The PDK used here is IHP SG13G2 with a modified .lib file: the timing, capacitance and power values were changed, while the .lef, .gds and wire RC files are unchanged. All results below are for the modified .lib, and differ from what the original PDK gives.

==> src/rtl/mtb_pkg.sv <==
// mtb_pkg: shared definitions for the multi-stream tap buffer.
//   - mtb_state_e : control FSM states
//   - clog2_min1  : ceil(log2(value)), at least 1, for sizing index fields
//   - DEF_*       : default parameter values of the block
package mtb_pkg;

    typedef enum logic [1:0] {
        S_IDLE = 2'd0,
        S_IN   = 2'd1,
        S_OUT  = 2'd2
    } mtb_state_e;

    localparam int             DEF_DWIDTH         = 16;
    localparam int             DEF_NR_STREAMS     = 16;
    localparam int             DEF_NR_STREAMS_LOG = 4;
    localparam int             DEF_NR_TAPS        = 4;
    localparam int             DEF_L              = 3;
    localparam int             DEF_L_LOG          = 2;
    localparam logic [2:0]     DEF_SHIFT_LUT      = 3'b011;

    // Width needed to index 'value' entries; never less than one bit.
    function automatic int clog2_min1(input int value);
        int width;
        width = 1;
        while ((32'sd1 <<< width) < value) begin
            width = width + 1;
        end
        return width;
    endfunction

endpackage

==> src/rtl/multistream_tap_buffer_if.sv <==
// multistream_tap_buffer_if: handshake bundle of the tap buffer.
//   Input side : req_in (buffer ready), ack_in / data_in (producer).
//   Output side: req_out / data_out / stream_out / phase_out (buffer),
//                ack_out (consumer).
//   modport slave  : the tap buffer's view.
//   modport master : the surrounding producer/consumer view.
interface multistream_tap_buffer_if
    import mtb_pkg::*;
#(
    parameter int DWIDTH         = DEF_DWIDTH,
    parameter int NR_TAPS        = DEF_NR_TAPS,
    parameter int NR_STREAMS_LOG = DEF_NR_STREAMS_LOG,
    parameter int L_LOG          = DEF_L_LOG
);

    logic                          req_in;
    logic                          ack_in;
    logic [0:DWIDTH-1]             data_in;
    logic                          req_out;
    logic                          ack_out;
    logic [0:NR_TAPS*DWIDTH-1]     data_out;
    logic [NR_STREAMS_LOG-1:0]     stream_out;
    logic [L_LOG-1:0]              phase_out;

    modport slave (
        output req_in,
        input  ack_in,
        input  data_in,
        output req_out,
        input  ack_out,
        output data_out,
        output stream_out,
        output phase_out
    );

    modport master (
        input  req_in,
        output ack_in,
        output data_in,
        input  req_out,
        output ack_out,
        input  data_out,
        input  stream_out,
        input  phase_out
    );

endinterface

==> src/rtl/mtb_round_seq.sv <==
// mtb_round_seq: stream pointer / round index sequencer.
//   clk, rst : clock, synchronous active-high reset
//   advance  : one window has left the block; step to the next stream
//   sp       : current stream (wraps at NR_STREAMS-1, not by overflow)
//   ri       : current round (wraps at L-1 when sp wraps)
//   shift    : SHIFT_LUT[ri]; 1 = this round consumes input samples
module mtb_round_seq
    import mtb_pkg::*;
#(
    parameter int             NR_STREAMS     = DEF_NR_STREAMS,
    parameter int             NR_STREAMS_LOG = DEF_NR_STREAMS_LOG,
    parameter int             L              = DEF_L,
    parameter int             L_LOG          = DEF_L_LOG,
    parameter logic [L-1:0]   SHIFT_LUT      = DEF_SHIFT_LUT
) (
    input  logic                        clk,
    input  logic                        rst,
    input  logic                        advance,
    output logic [NR_STREAMS_LOG-1:0]   sp,
    output logic [L_LOG-1:0]            ri,
    output logic                        shift
);

    localparam logic [NR_STREAMS_LOG-1:0] SP_ONE  = NR_STREAMS_LOG'(32'd1);
    localparam logic [NR_STREAMS_LOG-1:0] SP_LAST = NR_STREAMS_LOG'(NR_STREAMS - 1);
    localparam logic [L_LOG-1:0]          RI_ONE  = L_LOG'(32'd1);
    localparam logic [L_LOG-1:0]          RI_LAST = L_LOG'(L - 1);

    logic [NR_STREAMS_LOG-1:0] sp_r;
    logic [L_LOG-1:0]          ri_r;

    // Stream pointer and round index; the round only steps when the stream pointer wraps.
    always_ff @(posedge clk) begin
        if (rst) begin
            sp_r <= {NR_STREAMS_LOG{1'b0}};
            ri_r <= {L_LOG{1'b0}};
        end else if (advance) begin
            if (sp_r == SP_LAST) begin
                sp_r <= {NR_STREAMS_LOG{1'b0}};
                if (ri_r == RI_LAST) begin
                    ri_r <= {L_LOG{1'b0}};
                end else begin
                    ri_r <= ri_r + RI_ONE;
                end
            end else begin
                sp_r <= sp_r + SP_ONE;
            end
        end
    end

    assign sp    = sp_r;
    assign ri    = ri_r;
    assign shift = SHIFT_LUT[ri_r];

endmodule

==> src/rtl/multistream_tap_buffer.sv <==
// multistream_tap_buffer: per-stream NR_TAPS-deep delay lines over a
// time-interleaved input, emitting each stream's tap window on req/ack.
//   clk, rst  : clock, synchronous active-high reset
//   enable    : run permission; dropping it lets a pending transfer finish
//   bus       : multistream_tap_buffer_if.slave (input and output handshakes)
//   proto_err : only with MTB_PROTOCOL_CHECK_EN; sticky producer misuse flag
// Optional feature macro: MTB_PROTOCOL_CHECK_EN.
module multistream_tap_buffer
    import mtb_pkg::*;
#(
    parameter int             DWIDTH         = DEF_DWIDTH,
    parameter int             NR_STREAMS     = DEF_NR_STREAMS,
    parameter int             NR_STREAMS_LOG = DEF_NR_STREAMS_LOG,
    parameter int             NR_TAPS        = DEF_NR_TAPS,
    parameter int             L              = DEF_L,
    parameter int             L_LOG          = DEF_L_LOG,
    parameter logic [L-1:0]   SHIFT_LUT      = DEF_SHIFT_LUT
) (
    input  logic                      clk,
    input  logic                      rst,
    input  logic                      enable,
    multistream_tap_buffer_if.slave   bus
`ifdef MTB_PROTOCOL_CHECK_EN
    ,
    output logic                      proto_err
`endif
);

    mtb_state_e                 state_r;
    mtb_state_e                 state_next_s;
    logic [NR_STREAMS_LOG-1:0]  sp_s;
    logic [L_LOG-1:0]           ri_s;
    logic                       shift_s;
    logic                       req_in_s;
    logic                       req_out_s;
    logic                       in_xfer_s;
    logic                       load_s;
    logic                       out_xfer_s;
    logic [0:NR_TAPS*DWIDTH-1]  win_s;
    logic [0:NR_TAPS*DWIDTH-1]  data_out_r;
    logic [NR_STREAMS_LOG-1:0]  stream_r;
    logic [L_LOG-1:0]           phase_r;
    logic [0:DWIDTH-1]          taps_r [NR_STREAMS][NR_TAPS];

    mtb_round_seq #(
        .NR_STREAMS     (NR_STREAMS),
        .NR_STREAMS_LOG (NR_STREAMS_LOG),
        .L              (L),
        .L_LOG          (L_LOG),
        .SHIFT_LUT      (SHIFT_LUT)
    ) u_round_seq (
        .clk     (clk),
        .rst     (rst),
        .advance (out_xfer_s),
        .sp      (sp_s),
        .ri      (ri_s),
        .shift   (shift_s)
    );

    // A hold round loads its window without waiting for the producer.
    assign in_xfer_s  = (state_r == S_IN) && shift_s && bus.ack_in;
    assign load_s     = in_xfer_s || ((state_r == S_IN) && !shift_s);
    assign out_xfer_s = (state_r == S_OUT) && bus.ack_out;

    // FSM state register.
    always_ff @(posedge clk) begin
        if (rst) begin
            state_r <= S_IDLE;
        end else begin
            state_r <= state_next_s;
        end
    end

    // FSM next state; enable only gates leaving S_IDLE and re-entering S_IN.
    always_comb begin
        state_next_s = state_r;
        case (state_r)
            S_IDLE: begin
                if (enable) begin
                    state_next_s = S_IN;
                end else begin
                    state_next_s = S_IDLE;
                end
            end
            S_IN: begin
                if (load_s) begin
                    state_next_s = S_OUT;
                end else begin
                    state_next_s = S_IN;
                end
            end
            S_OUT: begin
                if (bus.ack_out) begin
                    state_next_s = enable ? S_IN : S_IDLE;
                end else begin
                    state_next_s = S_OUT;
                end
            end
            default: state_next_s = S_IDLE;
        endcase
    end

    // FSM outputs: the two requests are decoded from disjoint states.
    always_comb begin
        req_in_s  = 1'b0;
        req_out_s = 1'b0;
        case (state_r)
            S_IN:    req_in_s  = shift_s;
            S_OUT:   req_out_s = 1'b1;
            default: begin
                req_in_s  = 1'b0;
                req_out_s = 1'b0;
            end
        endcase
    end

    // Window of the current stream: shifted by data_in in a shift round, as held otherwise.
    always_comb begin
        win_s = {(NR_TAPS*DWIDTH){1'b0}};
        win_s[0 +: DWIDTH] = shift_s ? bus.data_in : taps_r[sp_s][0];
        for (int k = 1; k < NR_TAPS; k++) begin
            win_s[k*DWIDTH +: DWIDTH] = shift_s ? taps_r[sp_s][k-1] : taps_r[sp_s][k];
        end
    end

    // Delay lines; only the addressed stream moves, and only on an input transfer.
    always_ff @(posedge clk) begin
        if (rst) begin
            for (int s = 0; s < NR_STREAMS; s++) begin
                for (int k = 0; k < NR_TAPS; k++) begin
                    taps_r[s][k] <= {DWIDTH{1'b0}};
                end
            end
        end else if (in_xfer_s) begin
            for (int k = 0; k < NR_TAPS; k++) begin
                taps_r[sp_s][k] <= win_s[k*DWIDTH +: DWIDTH];
            end
        end
    end

    // Output window registers, held for the whole S_OUT stay.
    always_ff @(posedge clk) begin
        if (rst) begin
            data_out_r <= {(NR_TAPS*DWIDTH){1'b0}};
            stream_r   <= {NR_STREAMS_LOG{1'b0}};
            phase_r    <= {L_LOG{1'b0}};
        end else if (load_s) begin
            data_out_r <= win_s;
            stream_r   <= sp_s;
            phase_r    <= ri_s;
        end
    end

    assign bus.req_in     = req_in_s;
    assign bus.req_out    = req_out_s;
    assign bus.data_out   = data_out_r;
    assign bus.stream_out = stream_r;
    assign bus.phase_out  = phase_r;

`ifdef MTB_PROTOCOL_CHECK_EN
    logic              proto_err_r;
    logic              wait_in_r;
    logic [0:DWIDTH-1] data_in_q_r;
    logic              stray_ack_s;
    logic              unstable_s;

    // While a request waits, ack_in is low by definition (high would be the
    // transfer itself), so only data_in is watched for stability.
    assign stray_ack_s = bus.ack_in && !req_in_s &&
                         (((state_r == S_IN) && !shift_s) || (state_r == S_OUT));
    assign unstable_s  = wait_in_r && req_in_s && (bus.data_in != data_in_q_r);

    // Sticky misuse flag plus the previous-cycle snapshot it compares against.
    always_ff @(posedge clk) begin
        if (rst) begin
            proto_err_r <= 1'b0;
            wait_in_r   <= 1'b0;
            data_in_q_r <= {DWIDTH{1'b0}};
        end else begin
            wait_in_r   <= req_in_s && !bus.ack_in;
            data_in_q_r <= bus.data_in;
            if (stray_ack_s || unstable_s) begin
                proto_err_r <= 1'b1;
            end
        end
    end

    assign proto_err = proto_err_r;
`endif

endmodule

==> src/flat_wrapper.sv <==
// flat-port wrapper written by rule: the top's interface ports become plain ports
module multistream_tap_buffer_flat import mtb_pkg::*;
#(
    parameter int             DWIDTH         = DEF_DWIDTH,
    parameter int             NR_STREAMS     = DEF_NR_STREAMS,
    parameter int             NR_STREAMS_LOG = DEF_NR_STREAMS_LOG,
    parameter int             NR_TAPS        = DEF_NR_TAPS,
    parameter int             L              = DEF_L,
    parameter int             L_LOG          = DEF_L_LOG,
    parameter logic [L-1:0]   SHIFT_LUT      = DEF_SHIFT_LUT
)
  (clk, rst, enable, bus_req_in, bus_ack_in, bus_data_in, bus_req_out, bus_ack_out, bus_data_out, bus_stream_out, bus_phase_out);
  multistream_tap_buffer_if #(.DWIDTH(DWIDTH), .NR_TAPS(NR_TAPS), .NR_STREAMS_LOG(NR_STREAMS_LOG), .L_LOG(L_LOG)) bus_i ();
  input  logic clk;
  input  logic rst;
  input  logic enable;
  output wire logic [$bits(bus_i.req_in)-1:0] bus_req_in;
  input wire logic [$bits(bus_i.ack_in)-1:0] bus_ack_in;
  input wire logic [$bits(bus_i.data_in)-1:0] bus_data_in;
  output wire logic [$bits(bus_i.req_out)-1:0] bus_req_out;
  input wire logic [$bits(bus_i.ack_out)-1:0] bus_ack_out;
  output wire logic [$bits(bus_i.data_out)-1:0] bus_data_out;
  output wire logic [$bits(bus_i.stream_out)-1:0] bus_stream_out;
  output wire logic [$bits(bus_i.phase_out)-1:0] bus_phase_out;
  assign bus_req_in = bus_i.req_in;
  assign bus_i.ack_in = bus_ack_in;
  assign bus_i.data_in = bus_data_in;
  assign bus_req_out = bus_i.req_out;
  assign bus_i.ack_out = bus_ack_out;
  assign bus_data_out = bus_i.data_out;
  assign bus_stream_out = bus_i.stream_out;
  assign bus_phase_out = bus_i.phase_out;
  multistream_tap_buffer #(.DWIDTH(DWIDTH), .NR_STREAMS(NR_STREAMS), .NR_STREAMS_LOG(NR_STREAMS_LOG), .NR_TAPS(NR_TAPS), .L(L), .L_LOG(L_LOG), .SHIFT_LUT(SHIFT_LUT)) u_core (.clk(clk), .rst(rst), .enable(enable), .bus(bus_i));
endmodule
==> config.mk <==
export PLATFORM = ihp-sg13g2
export DESIGN_NAME = multistream_tap_buffer_flat
export DESIGN_NICKNAME = d
export VERILOG_FILES = /design/src/rtl/mtb_pkg.sv /design/src/rtl/multistream_tap_buffer_if.sv /design/src/rtl/mtb_round_seq.sv /design/src/rtl/multistream_tap_buffer.sv /design/src/flat_wrapper.sv
export SDC_FILE = /design/constraint.sdc
export NUM_CORES = 1
export LEC_CHECK = 0
export BUFFER_PORTS_ARGS = -buffer_cell sg13g2_buf_2
export CORE_MARGIN = 25
export CORE_UTILIZATION = 45
export CTS_CLUSTER_SIZE = 6
export DETAILED_ROUTE_END_ITERATION = 16
export HOLD_SLACK_MARGIN = 0.15
export LIB_FILES = /design/modified/sg13g2_stdcell_typ_1p20V_25C.lib
export SYNTH_ARGS = -nofsm -noshare
export SYNTH_HDL_FRONTEND = slang
export SYNTH_HIERARCHICAL = 1
export SYNTH_SLANG_ARGS = --single-unit
==> constraint.sdc <==
create_clock -name clk -period 2 [get_ports clk]
set_input_delay 0.3 -clock clk [delete_from_list [all_inputs] [get_ports clk]]
set_output_delay 0.3 -clock clk [all_outputs]
set_load 0.005 [all_outputs]
==> ihp-sg13g2_excerpts/config.mk <==
# Excerpt of ihp-sg13g2/config.mk
# The design's config.mk overrides what is set with ?=.
export DONT_USE_CELLS += \
sg13g2_lgcp_1 \
sg13g2_sighold \
sg13g2_slgcp_1 \
sg13g2_dfrbp_2
export IO_PLACER_V ?= Metal2
export IO_PLACER_H ?= Metal3
export CORE_MARGIN ?= 17.5
export PLACE_DENSITY ?= 0.65
export MIN_ROUTING_LAYER    ?= Metal2
export MAX_ROUTING_LAYER    ?= Metal5
==> ihp-sg13g2_excerpts/tech.lef <==
# Excerpt of ihp-sg13g2/lef/sg13g2_tech.lef
LAYER Metal1
  TYPE ROUTING ;
  DIRECTION HORIZONTAL ;
  PITCH 0.42 ;
  WIDTH 0.16 ;
END Metal1
LAYER Metal2
  TYPE ROUTING ;
  DIRECTION VERTICAL ;
  PITCH 0.48 ;
  WIDTH 0.20 ;
END Metal2
LAYER Metal3
  TYPE ROUTING ;
  DIRECTION HORIZONTAL ;
  PITCH 0.42 ;
  WIDTH 0.20 ;
END Metal3
LAYER Metal4
  TYPE ROUTING ;
  DIRECTION VERTICAL ;
  PITCH 0.48 ;
  WIDTH 0.20 ;
END Metal4
LAYER Metal5
  TYPE ROUTING ;
  DIRECTION HORIZONTAL ;
  PITCH 0.42 ;
  WIDTH 0.20 ;
END Metal5
# Excerpt of ihp-sg13g2/lef/sg13g2_stdcell.lef
SITE CoreSite
  CLASS CORE ;
  SIZE 0.48 BY 3.78 ;
END CoreSite
==> ihp-sg13g2_excerpts/setRC.tcl <==
# Excerpt of ihp-sg13g2/setRC.tcl
# kohm/um and pF/um, for estimates until the routed wires are extracted.
set_layer_rc -layer Metal2 -resistance 2.53519E-03 -capacitance 1.69121E-04
set_layer_rc -layer Metal3 -resistance 1.54329E-03 -capacitance 1.82832E-04
set_layer_rc -layer Metal4 -resistance 6.31424E-04 -capacitance 1.66454E-04
set_layer_rc -layer Metal5 -resistance 6.84051E-04 -capacitance 8.57431E-05
set_wire_rc -signal -resistance 2.07259E-03 -capacitance 1.73072E-04
set_wire_rc -clock -resistance 2.48603E-03 -capacitance 1.44812E-04
==> ihp-sg13g2_excerpts/modified/cells.lib <==
/* Modified .lib (not the original IHP SG13G2 values) */
/* Excerpt of the modified library that the flow read. It holds, for a selection of cell families,
   the type with the most instances after synthesis of run 1. Some cells of the worst setup path
   after synthesis of run 1 are included. Some of that path's arcs have their delay table, with only
   the index points near the path's slews and loads. Of an arc's conditions, only those that set its
   delay on the path are kept. The other tables are samples, cut to their first index points.
   Everything else is left out. */
/* /design/modified/sg13g2_stdcell_typ_1p20V_25C.lib (modified) */
library (sg13g2_stdcell_typ_1p20V_25C) {
  delay_model : table_lookup;
  capacitive_load_unit (1,pf);
  leakage_power_unit : "1pW";
  time_unit : "1ns";
  voltage_unit : "1V";
  input_threshold_pct_fall : 50;
  input_threshold_pct_rise : 50;
  nom_voltage : 1.2;
  output_threshold_pct_fall : 50;
  output_threshold_pct_rise : 50;
  slew_lower_threshold_pct_fall : 20;
  slew_lower_threshold_pct_rise : 20;
  slew_upper_threshold_pct_fall : 80;
  slew_upper_threshold_pct_rise : 80;
  power_lut_template (POWER_7x7ds1) {
    variable_1 : input_transition_time;
    variable_2 : total_output_net_capacitance;
  }
  lu_table_template (TIMING_DELAY_7x7ds1) {
    variable_1 : input_net_transition;
    variable_2 : total_output_net_capacitance;
  }
  power_lut_template (passive_POWER_7x1ds1) {
    variable_1 : input_transition_time;
  }
  cell (sg13g2_a21oi_1) {
    area : 9.072;
    cell_leakage_power : 117.911;
    pin (Y) {
      direction : "output";
      function : "!((A1*A2)+B1)";
      max_capacitance : 0.3;
    }
    pin (A1) {
      direction : "input";
      capacitance : 0.00286322;
      rise_capacitance : 0.00283662;
      fall_capacitance : 0.00288982;
    }
    pin (A2) {
      direction : "input";
      capacitance : 0.00289702;
      rise_capacitance : 0.00294103;
      fall_capacitance : 0.002853;
    }
    pin (B1) {
      direction : "input";
      capacitance : 0.00273438;
      rise_capacitance : 0.00280136;
      fall_capacitance : 0.0026674;
    }
  }
  cell (sg13g2_a221oi_1) {
    area : 14.5152;
    pin (Y) {
      direction : "output";
      function : "!((A1*A2)+(B1*B2)+C1)";
      max_capacitance : 0.3;
      timing () {
        related_pin : "B1";
        timing_sense : negative_unate;
        timing_type : combinational;
        when : "(A1 * !A2 * B2 * !C1)";
        cell_rise (TIMING_DELAY_7x7ds1) {
          index_1 ("0.0186, 0.0966");
          index_2 ("0.001, 0.0234");
          values ( \
            "0.0973443, 0.302157", \
            "0.124547, 0.332469" \
          );
        }
      }
    }
    pin (A1) {
      direction : "input";
      capacitance : 0.00281822;
      rise_capacitance : 0.00279419;
      fall_capacitance : 0.00284226;
    }
    pin (A2) {
      direction : "input";
      capacitance : 0.00285235;
      rise_capacitance : 0.00289822;
      fall_capacitance : 0.00280648;
    }
    pin (B1) {
      direction : "input";
      capacitance : 0.0027783;
      rise_capacitance : 0.0027704;
      fall_capacitance : 0.00278621;
    }
    pin (B2) {
      direction : "input";
      capacitance : 0.00286956;
      rise_capacitance : 0.00293099;
      fall_capacitance : 0.00280814;
    }
    pin (C1) {
      direction : "input";
      capacitance : 0.0027131;
      rise_capacitance : 0.0027867;
      fall_capacitance : 0.00263951;
    }
  }
  cell (sg13g2_and2_1) {
    area : 9.072;
    cell_leakage_power : 75.6855;
    pin (X) {
      direction : "output";
      function : "(A*B)";
      max_capacitance : 0.3;
      timing () {
        related_pin : "A";
        timing_sense : positive_unate;
        timing_type : combinational;
        cell_rise (TIMING_DELAY_7x7ds1) {
          index_1 ("0.0186, 0.0966");
          index_2 ("0.001, 0.0234");
          values ( \
            "0.0636456, 0.129679", \
            "0.0945477, 0.161515" \
          );
        }
      }
    }
    pin (A) {
      direction : "input";
      capacitance : 0.00221203;
      rise_capacitance : 0.0022136;
      fall_capacitance : 0.00221044;
    }
    pin (B) {
      direction : "input";
      capacitance : 0.00220642;
      rise_capacitance : 0.00225286;
      fall_capacitance : 0.00215998;
    }
  }
  cell (sg13g2_buf_2) {
    area : 9.072;
    cell_leakage_power : 108.927;
    pin (X) {
      direction : "output";
      function : "A";
      max_capacitance : 0.6;
    }
    pin (A) {
      direction : "input";
      capacitance : 0.00311692;
      rise_capacitance : 0.00316897;
      fall_capacitance : 0.00306487;
    }
  }
  cell (sg13g2_buf_8) {
    area : 23.5872;
    pin (X) {
      direction : "output";
      function : "A";
      max_capacitance : 2.4;
      timing () {
        related_pin : "A";
        timing_sense : positive_unate;
        timing_type : combinational;
        cell_rise (TIMING_DELAY_7x7ds1) {
          index_1 ("0.0186, 0.0966, 0.174");
          index_2 ("0.001, 0.1872");
          values ( \
            "0.0502834, 0.11584", \
            "0.0843107, 0.150926", \
            "0.106448, 0.17483" \
          );
        }
      }
    }
    pin (A) {
      direction : "input";
      capacitance : 0.0101933;
      rise_capacitance : 0.0103635;
      fall_capacitance : 0.010023;
    }
  }
  cell (sg13g2_dfrbpq_1) {
    area : 48.9888;
    cell_leakage_power : 408.413;
    pin (Q) {
      direction : "output";
      function : "IQ";
      max_capacitance : 0.3;
      timing () {
        related_pin : "CLK";
        timing_sense : non_unate;
        timing_type : rising_edge;
        cell_rise (TIMING_DELAY_7x7ds1) {
          index_1 ("0.0186, 0.0966, 0.174");
          index_2 ("0.001, 0.0234, 0.039");
          values ( \
            "0.176633, 0.250358, 0.299305", \
            "0.219088, 0.293463, 0.342541", \
            "0.248094, 0.322332, 0.371398" \
          );
        }
      }
    }
    pin (CLK) {
      direction : "input";
      capacitance : 0.00329592;
      rise_capacitance : 0.00353353;
      fall_capacitance : 0.00301871;
      internal_power () {
        rise_power (passive_POWER_7x1ds1) {
          index_1 ("0.0186, 0.0966, 0.174");
          values ( \
            "0.0148027, 0.0142851, 0.0143204" \
          );
        }
      }
    }
    pin (D) {
      direction : "input";
      capacitance : 0.00168935;
      rise_capacitance : 0.00167734;
      fall_capacitance : 0.00170137;
    }
    pin (RESET_B) {
      direction : "input";
      capacitance : 0.00605313;
      rise_capacitance : 0.00606494;
      fall_capacitance : 0.00604327;
    }
    ff (IQ,IQN) {
      clear : "RESET_B'";
      clocked_on : "CLK";
      next_state : "D";
    }
  }
  cell (sg13g2_inv_1) {
    area : 5.4432;
    cell_leakage_power : 33.3917;
    pin (Y) {
      direction : "output";
      function : "!(A)";
      max_capacitance : 0.3;
      timing () {
        related_pin : "A";
        timing_sense : negative_unate;
        timing_type : combinational;
        cell_rise (TIMING_DELAY_7x7ds1) {
          index_1 ("0.0186, 0.0966");
          index_2 ("0.001, 0.0234, 0.039");
          values ( \
            "0.0141896, 0.0585789, 0.0884145", \
            "0.027485, 0.0878915, 0.118916" \
          );
        }
      }
    }
    pin (A) {
      direction : "input";
      capacitance : 0.00275275;
      rise_capacitance : 0.00280243;
      fall_capacitance : 0.00270308;
    }
  }
  cell (sg13g2_mux2_1) {
    area : 18.144;
    cell_leakage_power : 133.023;
    pin (X) {
      direction : "output";
      function : "(!S*A0)+(S*A1)";
      max_capacitance : 0.3;
    }
    pin (A0) {
      direction : "input";
      capacitance : 0.00322544;
      rise_capacitance : 0.00327469;
      fall_capacitance : 0.00317617;
    }
    pin (A1) {
      direction : "input";
      capacitance : 0.00334615;
      rise_capacitance : 0.0033952;
      fall_capacitance : 0.00329709;
    }
    pin (S) {
      direction : "input";
      capacitance : 0.00585836;
      rise_capacitance : 0.00591204;
      fall_capacitance : 0.00580467;
    }
  }
  cell (sg13g2_mux4_1) {
    area : 38.1024;
    pin (X) {
      direction : "output";
      function : "(A0*(!S0*!S1))+(A1*(S0*!S1))+(A2*(!S0*S1))+(A3*(S0*S1))";
      max_capacitance : 0.3;
      timing () {
        related_pin : "S0";
        timing_sense : negative_unate;
        timing_type : combinational;
        when : "(A2 * !A3 * S1)";
        cell_fall (TIMING_DELAY_7x7ds1) {
          index_1 ("0.0186, 0.0966");
          index_2 ("0.001, 0.0234, 0.039");
          values ( \
            "0.210422, 0.297841, 0.341285", \
            "0.253182, 0.340449, 0.38401" \
          );
        }
      }
    }
    pin (A0) {
      direction : "input";
      capacitance : 0.00322758;
      rise_capacitance : 0.00327802;
      fall_capacitance : 0.00317715;
    }
    pin (A1) {
      direction : "input";
      capacitance : 0.0032013;
      rise_capacitance : 0.00324864;
      fall_capacitance : 0.00315397;
    }
    pin (A2) {
      direction : "input";
      capacitance : 0.00322602;
      rise_capacitance : 0.00327445;
      fall_capacitance : 0.00317759;
    }
    pin (A3) {
      direction : "input";
      capacitance : 0.00329766;
      rise_capacitance : 0.00334473;
      fall_capacitance : 0.00325058;
    }
    pin (S0) {
      direction : "input";
      capacitance : 0.00956858;
      rise_capacitance : 0.0114036;
      fall_capacitance : 0.0077336;
    }
    pin (S1) {
      direction : "input";
      capacitance : 0.00582094;
      rise_capacitance : 0.00588503;
      fall_capacitance : 0.00575685;
    }
  }
  cell (sg13g2_nand3_1) {
    area : 9.072;
    cell_leakage_power : 75.8508;
    pin (Y) {
      direction : "output";
      function : "!(A*B*C)";
      max_capacitance : 0.3;
      timing () {
        related_pin : "A";
        timing_sense : negative_unate;
        timing_type : combinational;
        cell_rise (TIMING_DELAY_7x7ds1) {
          index_1 ("0.0186, 0.0966, 0.174");
          index_2 ("0.001, 0.0234, 0.039");
          values ( \
            "0.0238253, 0.0831301, 0.123342", \
            "0.0458436, 0.123102, 0.164607", \
            "0.0567695, 0.154866, 0.201154" \
          );
        }
      }
      internal_power () {
        related_pin : "C";
        rise_power (POWER_7x7ds1) {
          index_1 ("0.0186, 0.0966");
          index_2 ("0.001, 0.0234");
          values ( \
            "0.00346927, 0.00348685", \
            "0.00315609, 0.00332946" \
          );
        }
      }
    }
    pin (A) {
      direction : "input";
      capacitance : 0.00336933;
      rise_capacitance : 0.00341142;
      fall_capacitance : 0.00332725;
    }
    pin (B) {
      direction : "input";
      capacitance : 0.0035211;
      rise_capacitance : 0.00364444;
      fall_capacitance : 0.00339776;
    }
    pin (C) {
      direction : "input";
      capacitance : 0.00348563;
      rise_capacitance : 0.00362729;
      fall_capacitance : 0.00334397;
    }
  }
  cell (sg13g2_nor2_1) {
    area : 7.2576;
    cell_leakage_power : 76.2896;
    pin (Y) {
      direction : "output";
      function : "!(A+B)";
      max_capacitance : 0.3;
      timing () {
        related_pin : "A";
        timing_sense : negative_unate;
        timing_type : combinational;
        cell_rise (TIMING_DELAY_7x7ds1) {
          index_1 ("0.0186, 0.0966, 0.174");
          index_2 ("0.001, 0.0234");
          values ( \
            "0.0461427, 0.190209", \
            "0.0721717, 0.224444", \
            "0.0863148, 0.254316" \
          );
        }
      }
    }
    pin (A) {
      direction : "input";
      capacitance : 0.00264539;
      rise_capacitance : 0.0026206;
      fall_capacitance : 0.00267019;
    }
    pin (B) {
      direction : "input";
      capacitance : 0.00253958;
      rise_capacitance : 0.00260371;
      fall_capacitance : 0.00247545;
    }
  }
  cell (sg13g2_o21ai_1) {
    area : 9.072;
    cell_leakage_power : 106.378;
    pin (Y) {
      direction : "output";
      function : "!((A1+A2)*B1)";
      max_capacitance : 0.3;
      timing () {
        related_pin : "A1";
        timing_sense : negative_unate;
        timing_type : combinational;
        cell_rise (TIMING_DELAY_7x7ds1) {
          index_1 ("0.0186, 0.0966");
          index_2 ("0.001, 0.0234, 0.039");
          values ( \
            "0.0808782, 0.270589, 0.400491", \
            "0.115371, 0.309799, 0.440043" \
          );
        }
      }
      internal_power () {
        related_pin : "B1";
        rise_power (POWER_7x7ds1) {
          index_1 ("0.0186, 0.0966");
          index_2 ("0.001, 0.0234, 0.039");
          values ( \
            "0.00189875, 0.00247455, 0.002466", \
            "0.0017268, 0.00220992, 0.00225361" \
          );
        }
      }
    }
    pin (A1) {
      direction : "input";
      capacitance : 0.00384357;
      rise_capacitance : 0.00394917;
      fall_capacitance : 0.00373797;
    }
    pin (A2) {
      direction : "input";
      capacitance : 0.00380828;
      rise_capacitance : 0.0040214;
      fall_capacitance : 0.00359517;
    }
    pin (B1) {
      direction : "input";
      capacitance : 0.00365898;
      rise_capacitance : 0.00376157;
      fall_capacitance : 0.00355639;
    }
  }
  cell (sg13g2_or4_1) {
    area : 14.5152;
    cell_leakage_power : 96.805;
    pin (X) {
      direction : "output";
      function : "(A+B+C+D)";
      max_capacitance : 0.3;
      timing () {
        related_pin : "A";
        timing_sense : positive_unate;
        timing_type : combinational;
        cell_rise (TIMING_DELAY_7x7ds1) {
          index_1 ("0.0186, 0.0966, 0.174");
          index_2 ("0.001, 0.0234");
          values ( \
            "0.055391, 0.112497", \
            "0.0907166, 0.147697", \
            "0.115127, 0.17312" \
          );
        }
      }
    }
    pin (A) {
      direction : "input";
      capacitance : 0.00238082;
      rise_capacitance : 0.00239294;
      fall_capacitance : 0.00236871;
    }
    pin (B) {
      direction : "input";
      capacitance : 0.00229738;
      rise_capacitance : 0.00232967;
      fall_capacitance : 0.0022651;
    }
    pin (C) {
      direction : "input";
      capacitance : 0.00226724;
      rise_capacitance : 0.00231414;
      fall_capacitance : 0.00222035;
    }
    pin (D) {
      direction : "input";
      capacitance : 0.00219171;
      rise_capacitance : 0.00228764;
      fall_capacitance : 0.00209577;
    }
  }
  cell (sg13g2_tiehi) {
    area : 7.2576;
    cell_leakage_power : 32.517;
    pin (L_HI) {
      direction : "output";
      function : "1";
    }
  }
  cell (sg13g2_xnor2_1) {
    area : 14.5152;
    cell_leakage_power : 194.767;
    pin (Y) {
      direction : "output";
      function : "!(A^B)";
      max_capacitance : 0.3;
      timing () {
        related_pin : "A";
        timing_sense : non_unate;
        timing_type : combinational;
        cell_rise (TIMING_DELAY_7x7ds1) {
          index_1 ("0.0186, 0.0966");
          index_2 ("0.001, 0.0234");
          values ( \
            "0.042429, 0.145404", \
            "0.0639115, 0.170495" \
          );
        }
      }
    }
    pin (A) {
      direction : "input";
      capacitance : 0.00607153;
      rise_capacitance : 0.00610738;
      fall_capacitance : 0.00603569;
    }
    pin (B) {
      direction : "input";
      capacitance : 0.00549537;
      rise_capacitance : 0.00551838;
      fall_capacitance : 0.00547237;
    }
  }
}
Results with the modified .lib:
# After elaboration in Yosys (flattened, before gate mapping)
# Memories as Yosys holds them, arrays and structs flattened. A register that Yosys moved wholly into a read port is not among the register bits.
# Cells that the tools add are included.
# classes
eq_ne,4
magnitude_cmp,1
muxes,24
addsub,2
n_reduce_logical,9
# ops
operator,count
two-way mux 16 bit,4
two-way mux 64 bit,1
OR reduction 64 bit,1
two-way mux 4 bit,4
two-way mux 1 bit,10
two-way mux 2 bit,3
case mux 2 bit (3 select lines),1
"adder 4 x 1 -> 4 bit, second input constant",1
"equality test 2 bit, second input constant",2
"equality test 4 bit, second input constant",1
logical AND 1 bit,4
"less-than comparator 2 x 3 -> 1 bit, second input constant",1
"adder 2 x 1 -> 2 bit, second input constant",1
binary-select mux 1 bit (select 2 bit),1
"equality test 2 x 1 -> 1 bit, second input constant",1
zero test 2 bit,1
AND reduction 2 bit,1
zero test 1 bit,1
logical OR 1 bit,1
# totals
word_cells,47
input_bits,21
register_bits,78
ram_bits,1024
output_inout_bits,72
mem_count,1
# memory_table
memory,words,width,read_ports,rd_ports_with_merged_regs,wr,line,source
u_core.taps_r,16,64,1,1,16,multistream_tap_buffer.sv:43,logic [0:DWIDTH-1] taps_r [NR_STREAMS][NR_TAPS];

# Logic depth before layout (Yosys ltp)
# Gate-level depths: netlist of run 1.
# logic_depth
ltp_word,9
mapped_depth,12
ltp_nobuf,6

# Modules after synthesis
# The synthesis of run 1 kept the hierarchy.
# modules_own_cells
mod,cells_each,area_each_um2,n_inst
multistream_tap_buffer,5583,106145.5,1
mtb_round_seq,27,497.1,1

# Worst setup path after synthesis of run 1
# Ideal clock, no wire load.
# synth_path
path_type,flip-flop to flip-flop
start,register u_core/u_round_seq/sp[1] (netlist name)
end,register u_core.data_out_r (netlist bit u_core/bus.data_out[11])
required_time_ns,1.858
n_path_buf,7
period_less_slack_ns,1.476
arrival_ns,1.334
setup_slack_ns,0.524
stages_incl_launch_ff,11
cell_sequence,dfrbpq_1 -> buf_8 -> buf_16 -> buf_16 -> buf_16 -> buf_8 -> buf_4 -> buf_8 -> mux4_1 -> a221oi_1 -> a21oi_1
# synth_rtl
item,line,source
end signal: assignment,multistream_tap_buffer.sv:144,data_out_r <= {(NR_TAPS*DWIDTH){1'b0}};
end signal: assignment,multistream_tap_buffer.sv:148,data_out_r <= win_s;
end: declaration,multistream_tap_buffer.sv:40,logic [0:NR_TAPS*DWIDTH-1] data_out_r;

# The excerpt's cells in the synthesized netlist of run 1
# synth_cells_by_type
cell_type,count,total_area_um2
nand3_1,1166,10578.0
dfrbpq_1,1102,53985.7
o21ai_1,1075,9752.4
mux2_1,373,6767.7
buf_2,267,2422.2
mux4_1,181,6896.5
nor2_1,151,1095.9
a21oi_1,109,988.8
buf_8,94,2217.2
and2_1,53,480.8
a221oi_1,34,493.5
or4_1,20,290.3
inv_1,9,49.0
xnor2_1,2,29.0
tiehi,2,14.5
other types (22),972,10581.0
total,5610,106642.6

# Cell delays on the worst setup path before layout of run 1
# Ideal clock, no wire load.
# synth_launch
path_type,flip-flop to flip-flop
launch_clk_at_ns,0.0000
# synth_path_arcs
cell_type,pins,edge_in_out,input_slew_ns,load_cap_pF,cell_delay_ns,out_arrival_ns
dfrbpq_1,CLK->Q,rise->rise,0.0000,0.0239,0.2418,0.2418
buf_8,A->X,rise->rise,0.1190,0.0413,0.1052,0.3470
buf_16,A->X,rise->rise,0.0342,0.1089,0.0765,0.4235
buf_16,A->X,rise->rise,0.0372,0.1297,0.0815,0.5049
buf_16,A->X,rise->rise,0.0418,0.0636,0.0716,0.5766
buf_8,A->X,rise->rise,0.0276,0.0952,0.0874,0.6640
buf_4,A->X,rise->rise,0.0542,0.0636,0.1272,0.7912
buf_8,A->X,rise->rise,0.0712,0.0864,0.1037,0.8948
mux4_1,S0->X,rise->fall,0.0516,0.0028,0.2355,1.1303
a221oi_1,B1->Y,fall->rise,0.0409,0.0029,0.1230,1.2533
a21oi_1,A2->Y,rise->fall,0.1098,0.0017,0.0806,1.3339
# synth_path_end
arrival_ns,1.3339
required_time_ns,1.8579
setup_slack_ns,0.5240

Results with the modified .lib:
==> metrics, run 1 <==
run status=complete, but fails checks; failing checks=max-fanout violations; CP Max Fanout=8; Clock Skew=0.0259 ns; first-pass GRT wire length=382000 um; initial antenna violation count=1; layout cell share with drive strength beyond 1=11.5%; WL final=263000 um; Finish-stage setup viols=0; max-fanout violation count=1; fin crit period=1.96 ns; Final Core Density=54.7%; Top Usage Layer GRT=Metal2; critical path, cell by cell=inv_1 > buf_8 > buf_8 > inv_1 > buf_2 > buf_1 > buf_1 > nand4_1 > nand4_1 > buf_1 > nor3_2 > o21ai_1; post-route cell area=0.129 mm^2; Layout area overhead=20.7%; GR Util Metal2=26.8%; CP Depth=12; Synth Instances=5610; Cell Rows=128; antenna cells=0; die area=0.288 mm^2; root buf cell=buf_16; Via density=6.53; DRT iter0 DRCs=3322; min-delay worst type=input pin to register; ANT nets after route=0; maximum clock frequency=0.511 GHz; clock slew at reported path FFs=0.02 ns; Seq/Total Area, Yosys=50.6%; Worst Path Class, Setup=register to register; Max Cap Violations=0; P_sw=9.82 mW; Yosys warnings=5; Distinct cells, synth=37; ranking of synthesized cells by area=dfrbpq_1, nand3_1, o21ai_1; Hold WS=0.268 ns; area of the mapped netlist=0.107 mm^2; Ports=93; fin nets=7527; Die Y=537 um; period utilisation layout=97.8%; tap cells=0; Synth top area share=50.6%; worst path bufs/invs=8; synth cell count leaders=nand3_1, dfrbpq_1, o21ai_1, mux2_1, buf_2; Max VDD drop=14.0 mV; synthesis-stage register bit count=1102; initial cell density of the core=45.3%; vias post-DR=49094; 1st-pass router iterations=5; Critical Path Slowest Stage Cell=nand4_1; most used cell, CP=buf_1; Metal3 usage=19.2%; DRC=0; # fillers=12365; Metal4 GRT Util=0.360%; Clock Power Share=37.3%; Detail Placement HPWL=204000 um; Sequential Power Share=60.7%; die width=537 um; grt ovf=0; R2R setup slack=0.04 ns; Storage cell area=0.0540 mm^2; Worst-Skew Late Latency=0.42 ns; cell family with the largest share of critical-path delay=buffers and inverters; clk buf depth=4; Leak=4480 nW; GRT Total Usage=11.5%; Crit. End Element=register; sw frac=14.8%; Mean Syn Cell Area=19.0 um^2; Worst Hold Path Cells=4; Slew @ Worst Pin=0.539 ns; CTS Buf Count=233; critical path startpoint category=register; total power=66.3 mW; crit-path max cell delay=0.26 ns; CTS H-tree lvls=5; Internal Power=56.5 mW; Final Max Slew Viols=0; area occupied by multi-input gates=0.0432 mm^2; core area=0.235 mm^2; pin count of the biggest net entering global routing=17; final-report hold violation count=0; IO Port Bufs=92; routability cong.=0.535; PD cells=516 mW/mm^2; R2R depth=12; crit path DAT=2.22 ns; clk sinks=1102; most common cell in the netlist=nand3_1; CTS tree=built; Top FF cell, synth=dfrbpq_1; dpl cell area=0.117 mm^2; CP required=2.26 ns; Slew headroom=78.5%; number of global-route vias before repair=48728; WL per Instance=35.0 um; Comb power frac=2.0%; unrepaired setup endpoints after global routing=false; cell taking the most area after synthesis=dfrbpq_1
==> state kept, by name, summed over array words and instances, names as in the netlist <==
signal                 cells
u_core/taps_r           1024
u_core/state_r             2
u_core/bus.stream_out      4
u_core/bus.data_out       64
u_core/u_round_seq/ri      2
u_core/bus.phase_out       2
u_core/u_round_seq/sp      4
==> kinds of logic (layout without fill, tap and decap cells) <==
group | after synthesis | in the layout | share of synthesized area [%]
XOR/XNOR | 4 | 4 | 0.0544
AND/OR/NAND/NOR | 1980 | 1980 | 16.9
multiplexers | 554 | 554 | 12.8
buffers and inverters | 735 | 1538 | 8.95
other | 2 | 1102 | 0.0136
AO/OA/AOI/OAI | 1233 | 1233 | 10.7
flip-flops | 1102 | 1102 | 50.6
==> power groups by stage <==
stage	Combinational [mW]	Sequential, mW	Clock, mW
after floorplan	0.813	40.5	0
after global placement	1.26	40.5	0
after detailed placement	1.27	40.5	0
after CTS	1.29	40.3	24.7
after global routing	1.47	40.3	25.6
final	1.34	40.3	24.7
==> layer usage <==
layer	routed length (um)	share of wire, %
Metal3	122000	47
Metal5	546	0.21
Metal2	128000	49
Metal4	11600	4.4
==> through the flow <==
| step | setup slack, ns | instances | TNS [ns] |
|---|---|---|---|
| 2_1_floorplan | 0.524 | 6710 | 0 |
| 3_3_place_gp | -0.0179 | 7240 | -0.169 |
| 3_5_place_dp | -0.0716 | 7243 | -0.953 |
| 4_1_cts | 0.00217 | 7498 | 0 |
| 5_1_grt | 0.000718 | 7513 | 0 |
| 6_report | 0.0436 | 7513 | 0 |
==> path summary, 6_finish.rpt <==
check	startpoint	to
setup / recovery	u_core/u_round_seq/ri[1]$_SDFFE_PP0P_	u_core/taps_r[4][47]$_SDFFCE_PN0P_
hold / removal	bus_data_in[1]	u_core/taps_r[10][49]$_SDFFCE_PN0P_
setup reg to reg	u_core/u_round_seq/ri[1]$_SDFFE_PP0P_	u_core/taps_r[4][47]$_SDFFCE_PN0P_
hold reg to reg	u_core/taps_r[2][14]$_SDFFCE_PN0P_	u_core/taps_r[2][14]$_SDFFCE_PN0P_
==> what timing repair did <==
item / CTS / global route
endpoints found under the setup margin: 63 / 207
gates resized for setup: 10 / 25
cloned: 0 / 0
hold endpoints to repair: 26 / 9
pin swaps: 2 / 9
hold buffers: 11 / 3
setup buffers: 2 / 12
==> cell type report <==
class / count / share of cell area (%)
Clock buffer: 241 / 8.50
Clock inverter: 1 / 0.00564
Inverter: 10 / 0.0437
Multi-Input combinational cell: 3771 / 33.6
Sequential cell: 1102 / 42.0
Tie cell: 1102 / 6.22
Timing Repair Buffer: 1286 / 9.73
==> worst min-delay path: stages <==
cell     delay (ns)
buf_2          0.05
nand2_1        0.03
buf_2          0.13
o21ai_1        0.10
==> cell usage in the layout (no fill, tap or decap), types with 104 or more instances in the layout <==
cell / count
a21oi_1: 108
dfrbpq_1: 1102
buf_1: 729
buf_2: 341
buf_16: 245
mux4_1: 181
nand3_1: 1166
nand2_1: 265
buf_4: 104
nor2_1: 136
tiehi: 1102
o21ai_1: 1075
mux2_1: 373
Note: power is estimated with default switching activity, not from simulation.
==> inputs of run 2 (changes only) <==
--- a/config.mk
+++ b/config.mk
@@ -14,5 +14,4 @@
 export LIB_FILES = /design/modified/sg13g2_stdcell_typ_1p20V_25C.lib
 export SYNTH_ARGS = -nofsm -noshare
 export SYNTH_HDL_FRONTEND = slang
-export SYNTH_HIERARCHICAL = 1
 export SYNTH_SLANG_ARGS = --single-unit
==> constraint.sdc (replaced) <==
create_clock -name clk -period 1.59 [get_ports clk]
set_input_delay 0.2385 -clock clk [delete_from_list [all_inputs] [get_ports clk]]
set_output_delay 0.2385 -clock clk [all_outputs]
set_load 0.005 [all_outputs]
Results with the modified .lib:
==> run 2 against run 1 <==
The flow finishes with violations (max-fanout violations, negative setup slack). Clock power up 26%. Combinational power up 63%. Design area up 0.24%. First-iteration DRC count down 24%. Critical path type unchanged. Critical endpoint is now u_core.taps_r[13][29]$_SDFFCE_PN0P_. Largest cell class unchanged.
==> metrics, run 2 <==
Synth top area share=53.3% (+2.7 points); Storage cell area=0.0542 mm^2 (+0.38%); fin crit period=1.76 ns (-0.200 ns); maximum clock frequency=0.569 GHz (+11%); area occupied by multi-input gates=0.0382 mm^2 (-12%); CP Depth=13 (+1); max-fanout violation count=1 (unchanged); GRT Total Usage=10.5% (-0.97 points); worst path bufs/invs=7 (-1); worst slack, placed=-0.241 ns (-0.170 ns); DRC=0 (unchanged); die width=525 um (-2.1%); initial cell density of the core=45.3% (about the same); Worst-Skew Late Latency=0.41 ns (about the same); Reg-to-Reg End=u_core.taps_r[13][29]$_SDFFCE_PN0P_; unrepaired setup endpoints after global routing=true; Synth Instances=5336 (-4.9%); Metal3 usage=16.2% (-3.0 points); vias post-DR=45427 (-7.5%); Top Usage Layer GRT=Metal2; Metal2 Routed Length=122000 um (-5.3%); Clock Skew=0.0173 ns (-0.00867 ns); pin count of the biggest net entering global routing=17 (unchanged); # fillers=11360 (-8.1%); DRT iter0 DRCs=2522 (-24%); routability cong.=0.455 (-15%); period utilisation layout=110% (+13 points); crit path to=u_core.taps_r[13][29]$_SDFFCE_PN0P_; WL final=229000 um (-13%); GR Util Metal2=26.1% (-0.71 points); grt ovf=0 (unchanged); layout cell share with drive strength beyond 1=14.8% (+3.3 points); Mean Syn Cell Area=19.0 um^2 (+0.21%); cell taking the most area after synthesis=dfrbpq_1; core area=0.224 mm^2 (-4.7%); dpl cells=7080 (-2.3%); Seq/Total Area, Yosys=53.3% (+2.7 points); R2R setup slack=-0.17 ns (-0.21 ns); Via density=6.12 (-6.3%); Worst Path Class, Setup=register to register; Final Max Slew Viols=0 (unchanged); first-pass GRT wire length=340000 um (-11%); most common cell in the netlist=dfrbpq_1; ranking of synthesized cells by area=dfrbpq_1, mux4_1, o21ai_1; clock slew at reported path FFs=0.02 ns (about the same); root buf cell=buf_16; synth cell count leaders=dfrbpq_1, o21ai_1, nand2_1, a21oi_1, nand3_1; Finished Layout Cells=7420 (-1.2%); Finish-stage setup viols=660 (+660); Detail Placement HPWL=172000 um (-16%); fin nets=7434 (-1.2%); Metal4 routed WL=9970 um (-14%); tap cells=0 (unchanged); CP Max Fanout=8 (unchanged); Yosys warnings=1 (-4); failing checks=max-fanout violations, negative setup slack; PD cells=652 mW/mm^2 (+26%); Slew @ Worst Pin=0.365 ns (-0.174 ns); critical path, cell by cell=buf_8 > buf_16 > buf_2 > buf_2 > buf_2 > mux2_1 > o21ai_1 > a21o_1 > o21ai_1 > nor2_2 > buf_8 > buf_8 > o21ai_1; Distinct cells, synth=39 (+5.4%); number of global-route vias before repair=45165 (-7.3%); fin worst setup slack=-0.167 ns (-0.210 ns); area of the mapped netlist=0.102 mm^2 (-4.7%); Die Y=525 um (-2.1%); Metal4 GRT Util=0.592% (+0.23 points); CTS Buf Count=234 (+0.43%); Max Cap Violations=0 (unchanged); initial antenna violation count=1 (unchanged); Leak=4170 nW (-7.1%); synthesis-stage register bit count=1106 (+0.36%); WL per Instance=30.8 um (-12%); 1st-pass router iterations=5 (unchanged); ANT nets after route=0 (unchanged); crit path DAT=1.99 ns (-0.23 ns); run status=complete, but fails checks; final-report hold violation count=0 (unchanged); Ports=93 (unchanged); min-delay worst type=input pin to register; crit-path max cell delay=0.21 ns (-0.05 ns); Largest Register=u_core.taps_r; critical path startpoint category=register; Critical Path Slowest Stage Cell=dfrbpq_2; Top FF cell, synth=dfrbpq_1; most common cell after layout, fill and taps aside=tiehi; commonest cells after routing, fill and taps aside=tiehi, dfrbpq_1, o21ai_1; cell family with the largest share of critical-path delay=buffers and inverters; IO Port Bufs=92 (unchanged); R2R depth=13 (+1); CTS tree=built; clk sinks=1106 (+0.36%); Hold WS=0.193 ns (-0.0751 ns); CP required=1.83 ns (-0.43 ns); Slew headroom=85.4% (+6.9 points); max reg flops=1024 (unchanged); Max VDD drop=12.4 mV (-11%); Fin Setup TNS=-36.79 ns (-36.79 ns); Layout area overhead=26.9%; WL Metal3=97100 um (-21%); clk buf depth=4 (unchanged); Cell Rows=125 (-2.3%); die area=0.276 mm^2 (-4.3%); Crit. End Element=register; CTS H-tree lvls=5 (unchanged)
run 2: cell count changes in the layout (fill, tap and decap cells not counted), sizes merged, moves of 97 or more:
cell / previous run / this run
a21oi: 109 / 588
mux2: 373 / 71
nand2: 267 / 881
buf: 1513 / 1610
nand3: 1166 / 536
o21ai: 1075 / 896
run 2: worst min-delay path by stage:
stage | startpoint | end | slack [ns] | cells past startpoint
2_1_floorplan | u_core.taps_r[12][0]$_SDFFCE_PN0P_ | u_core.taps_r[12][0]$_SDFFCE_PN0P_ | 0.30 | 2
3_3_place_gp | u_core.taps_r[0][29]$_SDFFCE_PN0P_ | u_core.taps_r[0][29]$_SDFFCE_PN0P_ | 0.32 | 2
3_5_place_dp | u_core.taps_r[13][10]$_SDFFCE_PN0P_ | u_core.taps_r[13][10]$_SDFFCE_PN0P_ | 0.32 | 2
4_1_cts | bus_data_in[7] | u_core.taps_r[11][55]$_SDFFCE_PN0P_ | 0.16 | 4
5_1_grt | bus_data_in[0] | u_core.taps_r[11][48]$_SDFFCE_PN0P_ | 0.16 | 4
6_report | bus_data_in[0] | u_core.taps_r[11][48]$_SDFFCE_PN0P_ | 0.19 | 4
run 2: layout make-up:
class	count	share of cell area, %
Multi-Input combinational cell	3565	29.6
Tie cell	1106	6.22
Clock inverter	1	0.00844
Clock buffer	241	8.47
Timing Repair Buffer	1385	13.6
Antenna cell	1	0.00422
Sequential cell	1106	42.0
Inverter	15	0.0844
run 2: what timing repair did:
item | in CTS | in global routing
hold buffers | 16 | 0
setup buffers | 72 | 15
setup endpoints to repair | 793 | 1000
hold endpoints to repair | 38 | 0
pin swaps | 93 | 55
resized for setup | 177 | 52
run 2: per-stage QoR:
stage	utilization [%]	cell area, um^2	total power, mW
floorplan	-	110000	52.4
global placement	51.5	115000	53.1
detailed placement	51.5	115000	53.1
CTS	57.3	129000	84.0
global route	57.5	129000	85.4
finish	57.5	129000	84.1
run 2: kinds of logic (layout without fill, tap and decap cells):
kind of cell / Yosys count / count (layout) / share of synthesized area [%]
DFF: 1106 / 1106 / 53.3
buffers and inverters: 664 / 1642 / 9.32
other: 1 / 1107 / 0.00714
xor gates and xnor gates: 4 / 4 / 0.0571
muxes: 288 / 288 / 9.40
AOI/OAI and AO/OA: 1525 / 1525 / 13.7
and+or+nand+nor: 1748 / 1748 / 14.2
run 2: worst min-delay path, stage by stage:
cell	delay [ns]
buf_2	0.05
nand2_1	0.03
buf_2	0.13
a21oi_1	0.08
run 2: report_power, final:
group	internal, mW	total (mW)	switching (mW)
clock network	20.1	31.1	11.0
logic	0.727	2.18	1.45
registers	50.8	50.8	0.0462
run 2: per-layer routing:
layer | vias to the layer above | share of wire, %
Metal3 | 1149 | 42
Metal5 | - | 0.0083
Metal2 | 21334 | 53
Metal4 | 3 | 4.4
Metal1 | 22941 | -
==> inputs of run 3 (changes only) <==
--- a/config.mk
+++ b/config.mk
@@ -6,7 +6,7 @@
 export NUM_CORES = 1
 export LEC_CHECK = 0
 export BUFFER_PORTS_ARGS = -buffer_cell sg13g2_buf_2
-export CORE_MARGIN = 25
+export CORE_MARGIN = 20
 export CORE_UTILIZATION = 45
 export CTS_CLUSTER_SIZE = 6
 export DETAILED_ROUTE_END_ITERATION = 16
==> constraint.sdc (replaced) <==
create_clock -name clk -period 1.6 [get_ports clk]
set_input_delay 0.24 -clock clk [delete_from_list [all_inputs] [get_ports clk]]
set_output_delay 0.24 -clock clk [all_outputs]
set_load 0.005 [all_outputs]
Results with the modified .lib:
==> run 3 against run 2 <==
The flow still finishes with violations (max-fanout violations, negative setup slack). Sequential power is essentially flat. Fmax shrank 1.3%. Global-route usage grew 0.54 points. Register-to-register slack is essentially flat. Count of clock-buffer cells in the layout is the same. Critical endpoint is now u_core.taps_r[2][57]$_SDFFCE_PN0P_. Largest power group unchanged. Critical path type unchanged. Hold slack gained 0.11 ns. Wire length grew 3.7%. Via count grew 2.6%. Design area grew 3.7%. Final cell count grew 2.2%. Utilization grew 2.1 points.
==> metrics, run 3 (synthesis gave the netlist of run 2 again) <==
CTS H-tree lvls=5 (unchanged); vias post-DR=46594 (+2.6%); Storage cell area=0.0542 mm^2 (about the same); routability cong.=0.455 (+0.11%); Fin Setup TNS=-43.48 ns (-6.69 ns); cell family with the largest share of critical-path delay=simple AND/OR/NAND/NOR gates; pin count of the biggest net entering global routing=17 (unchanged); dpl cells=7093 (+0.18%); WL final=237000 um (+3.7%); IO Port Bufs=92 (unchanged); PD cells=626 mW/mm^2 (-3.9%); Via density=6.14 (+0.34%); Crit. End Element=register; number of global-route vias before repair=45057 (-0.24%); unrepaired setup endpoints after global routing=true; root buf cell=buf_16; DRT iter0 DRCs=2758 (+9.4%); DRC=0 (unchanged); CTS Buf Count=234 (unchanged); clk sinks=1106 (unchanged); CP required=1.89 ns (+0.06 ns); layout cell share with drive strength beyond 1=17.5% (+2.7 points); Final Max Slew Viols=0 (unchanged); run status=complete, but fails checks; Ports=93 (unchanged); failing checks=max-fanout violations, negative setup slack; Detail Placement HPWL=175000 um (+1.7%); WL per Instance=31.3 um (+1.5%); CTS tree=built; Hold WS=0.307 ns (+0.114 ns); first-pass GRT wire length=344000 um (+1.2%); most used cell, CP=buf_8; # fillers=10927 (-3.8%); commonest cells after routing, fill and taps aside=tiehi, dfrbpq_1, o21ai_1; WL Metal3=100000 um (+3.3%); Metal4 routed WL=10200 um (+2.6%); clk buf depth=4 (unchanged); critical path startpoint category=register; fin crit period=1.78 ns (+0.0231 ns); Worst-Skew Late Latency=0.44 ns (+0.03 ns); grt ovf=0 (unchanged); Slew headroom=83.3% (-2.1 points); CP Max Fanout=8 (unchanged); Worst Path Class, Setup=register to register; GRT Total Usage=11.0% (+0.54 points); fin worst setup slack=-0.180 ns (-0.0131 ns); initial antenna violation count=2 (+1); DR top layer=Metal5; max-fanout violation count=1 (unchanged); crit-path max cell delay=0.32 ns (+0.11 ns); core area=0.224 mm^2 (unchanged); maximum clock frequency=0.562 GHz (-1.3%); antenna cells=0 (-1); Critical Path Slowest Stage Cell=dfrbpq_1; total power=83.8 mW (-0.34%); Max VDD drop=22.1 mV (+79%); 1st-pass router iterations=5 (unchanged); Die Y=515 um (-1.9%); Layout area overhead=31.6%; critical path, cell by cell=nor2b_1 > nand2_2 > buf_8 > nor3_2 > buf_8 > buf_16 > buf_1 > buf_8 > a21oi_1 > a21oi_1; min-delay worst type=input pin to register; Slew @ Worst Pin=0.418 ns (+0.0524 ns); worst path bufs/invs=5 (-2); Final Core Density=59.6% (+2.1 points); final-report hold violation count=0 (unchanged); die width=515 um (-1.9%); clock slew at reported path FFs=0.02 ns (about the same); tap cells=0 (unchanged); Clock Skew=0.0765 ns (+0.0592 ns); Leak=4090 nW (-1.7%); max reg flops=1024 (unchanged); fin nets=7600 (+2.2%); Max Cap Violations=0 (unchanged); ANT nets after route=0 (unchanged); Finished Layout Cells=7585 (+2.2%); initial cell density of the core=45.3% (unchanged); most common cell after layout, fill and taps aside=tiehi; crit path DAT=2.07 ns (+0.08 ns); period utilisation layout=111% (+0.75 points); Cell Rows=125 (unchanged); Finish-stage setup viols=731 (+11%); die area=0.266 mm^2 (-3.8%); Largest Register=u_core.taps_r; area occupied by multi-input gates=0.0388 mm^2 (+1.6%); Metal2 Routed Length=127000 um (+4.1%)
==> run 3: final cells by class <==
cell class | instances | share of cell area (%)
sequential | 1106 | 40.5
multi-input combinational | 3565 | 29.0
timing repair buffer | 1551 | 16.2
clock buffer | 241 | 8.17
tie | 1106 | 6.00
inverter | 15 | 0.0719
clock inverter | 1 | 0.00814
==> run 3: power breakdown <==
part | internal, mW | switching [mW]
combinational | 0.851 | 1.52
clock | 19.9 | 11.0
sequential | 50.4 | 0.0533
total | 71.2 | 12.6
==> run 3: worst paths after layout <==
kind	end	cells after the start	slack [ns]	startpoint
worst max register to register	u_core.taps_r[2][57]$_SDFFCE_PN0P_	10	-0.18	u_core.u_round_seq.sp[1]$_SDFFE_PP0P_
worst max-delay path	u_core.taps_r[2][57]$_SDFFCE_PN0P_	10	-0.18	u_core.u_round_seq.sp[1]$_SDFFE_PP0P_
worst min register to register	u_core.taps_r[5][29]$_SDFFCE_PN0P_	2	0.33	u_core.taps_r[5][29]$_SDFFCE_PN0P_
worst min-delay path	u_core.taps_r[9][48]$_SDFFCE_PN0P_	4	0.31	bus_data_in[0]
==> run 3: tightest hold or removal path: cells and delay by family <==
kind / cells / cell delay [ns]
compound gates: 1 / 0.11
buf+inv: 2 / 0.24
simple gates: 1 / 0.03
==> run 3: metal layers <==
metal | GRT usage (%) | vias up
Metal3 | 17.3 | 1370
Metal1 | - | 23292
Metal4 | 0.265 | 14
Metal5 | 0 | -
Metal2 | 27.5 | 21918
==> run 3: per-stage QoR <==
step	setup WS (ns)	area, um^2
floorplan	0.0640	110000
global placement	-0.189	116000
detailed placement	-0.289	116000
CTS	-0.134	129000
global route	-0.337	134000
finish	-0.180	134000
==> run 3: repair_timing <==
| action | 4_1_cts | 5_1_grt |
|---|---|---|
| setup buffers | 71 | 163 |
| hold buffers | 18 | 2 |
| cloned | 0 | 0 |
| hold endpoints to repair | 113 | 32 |
| gates resized for setup | 160 | 403 |
| endpoints found under the setup margin | 946 | 865 |
| pin swaps | 56 | 113 |
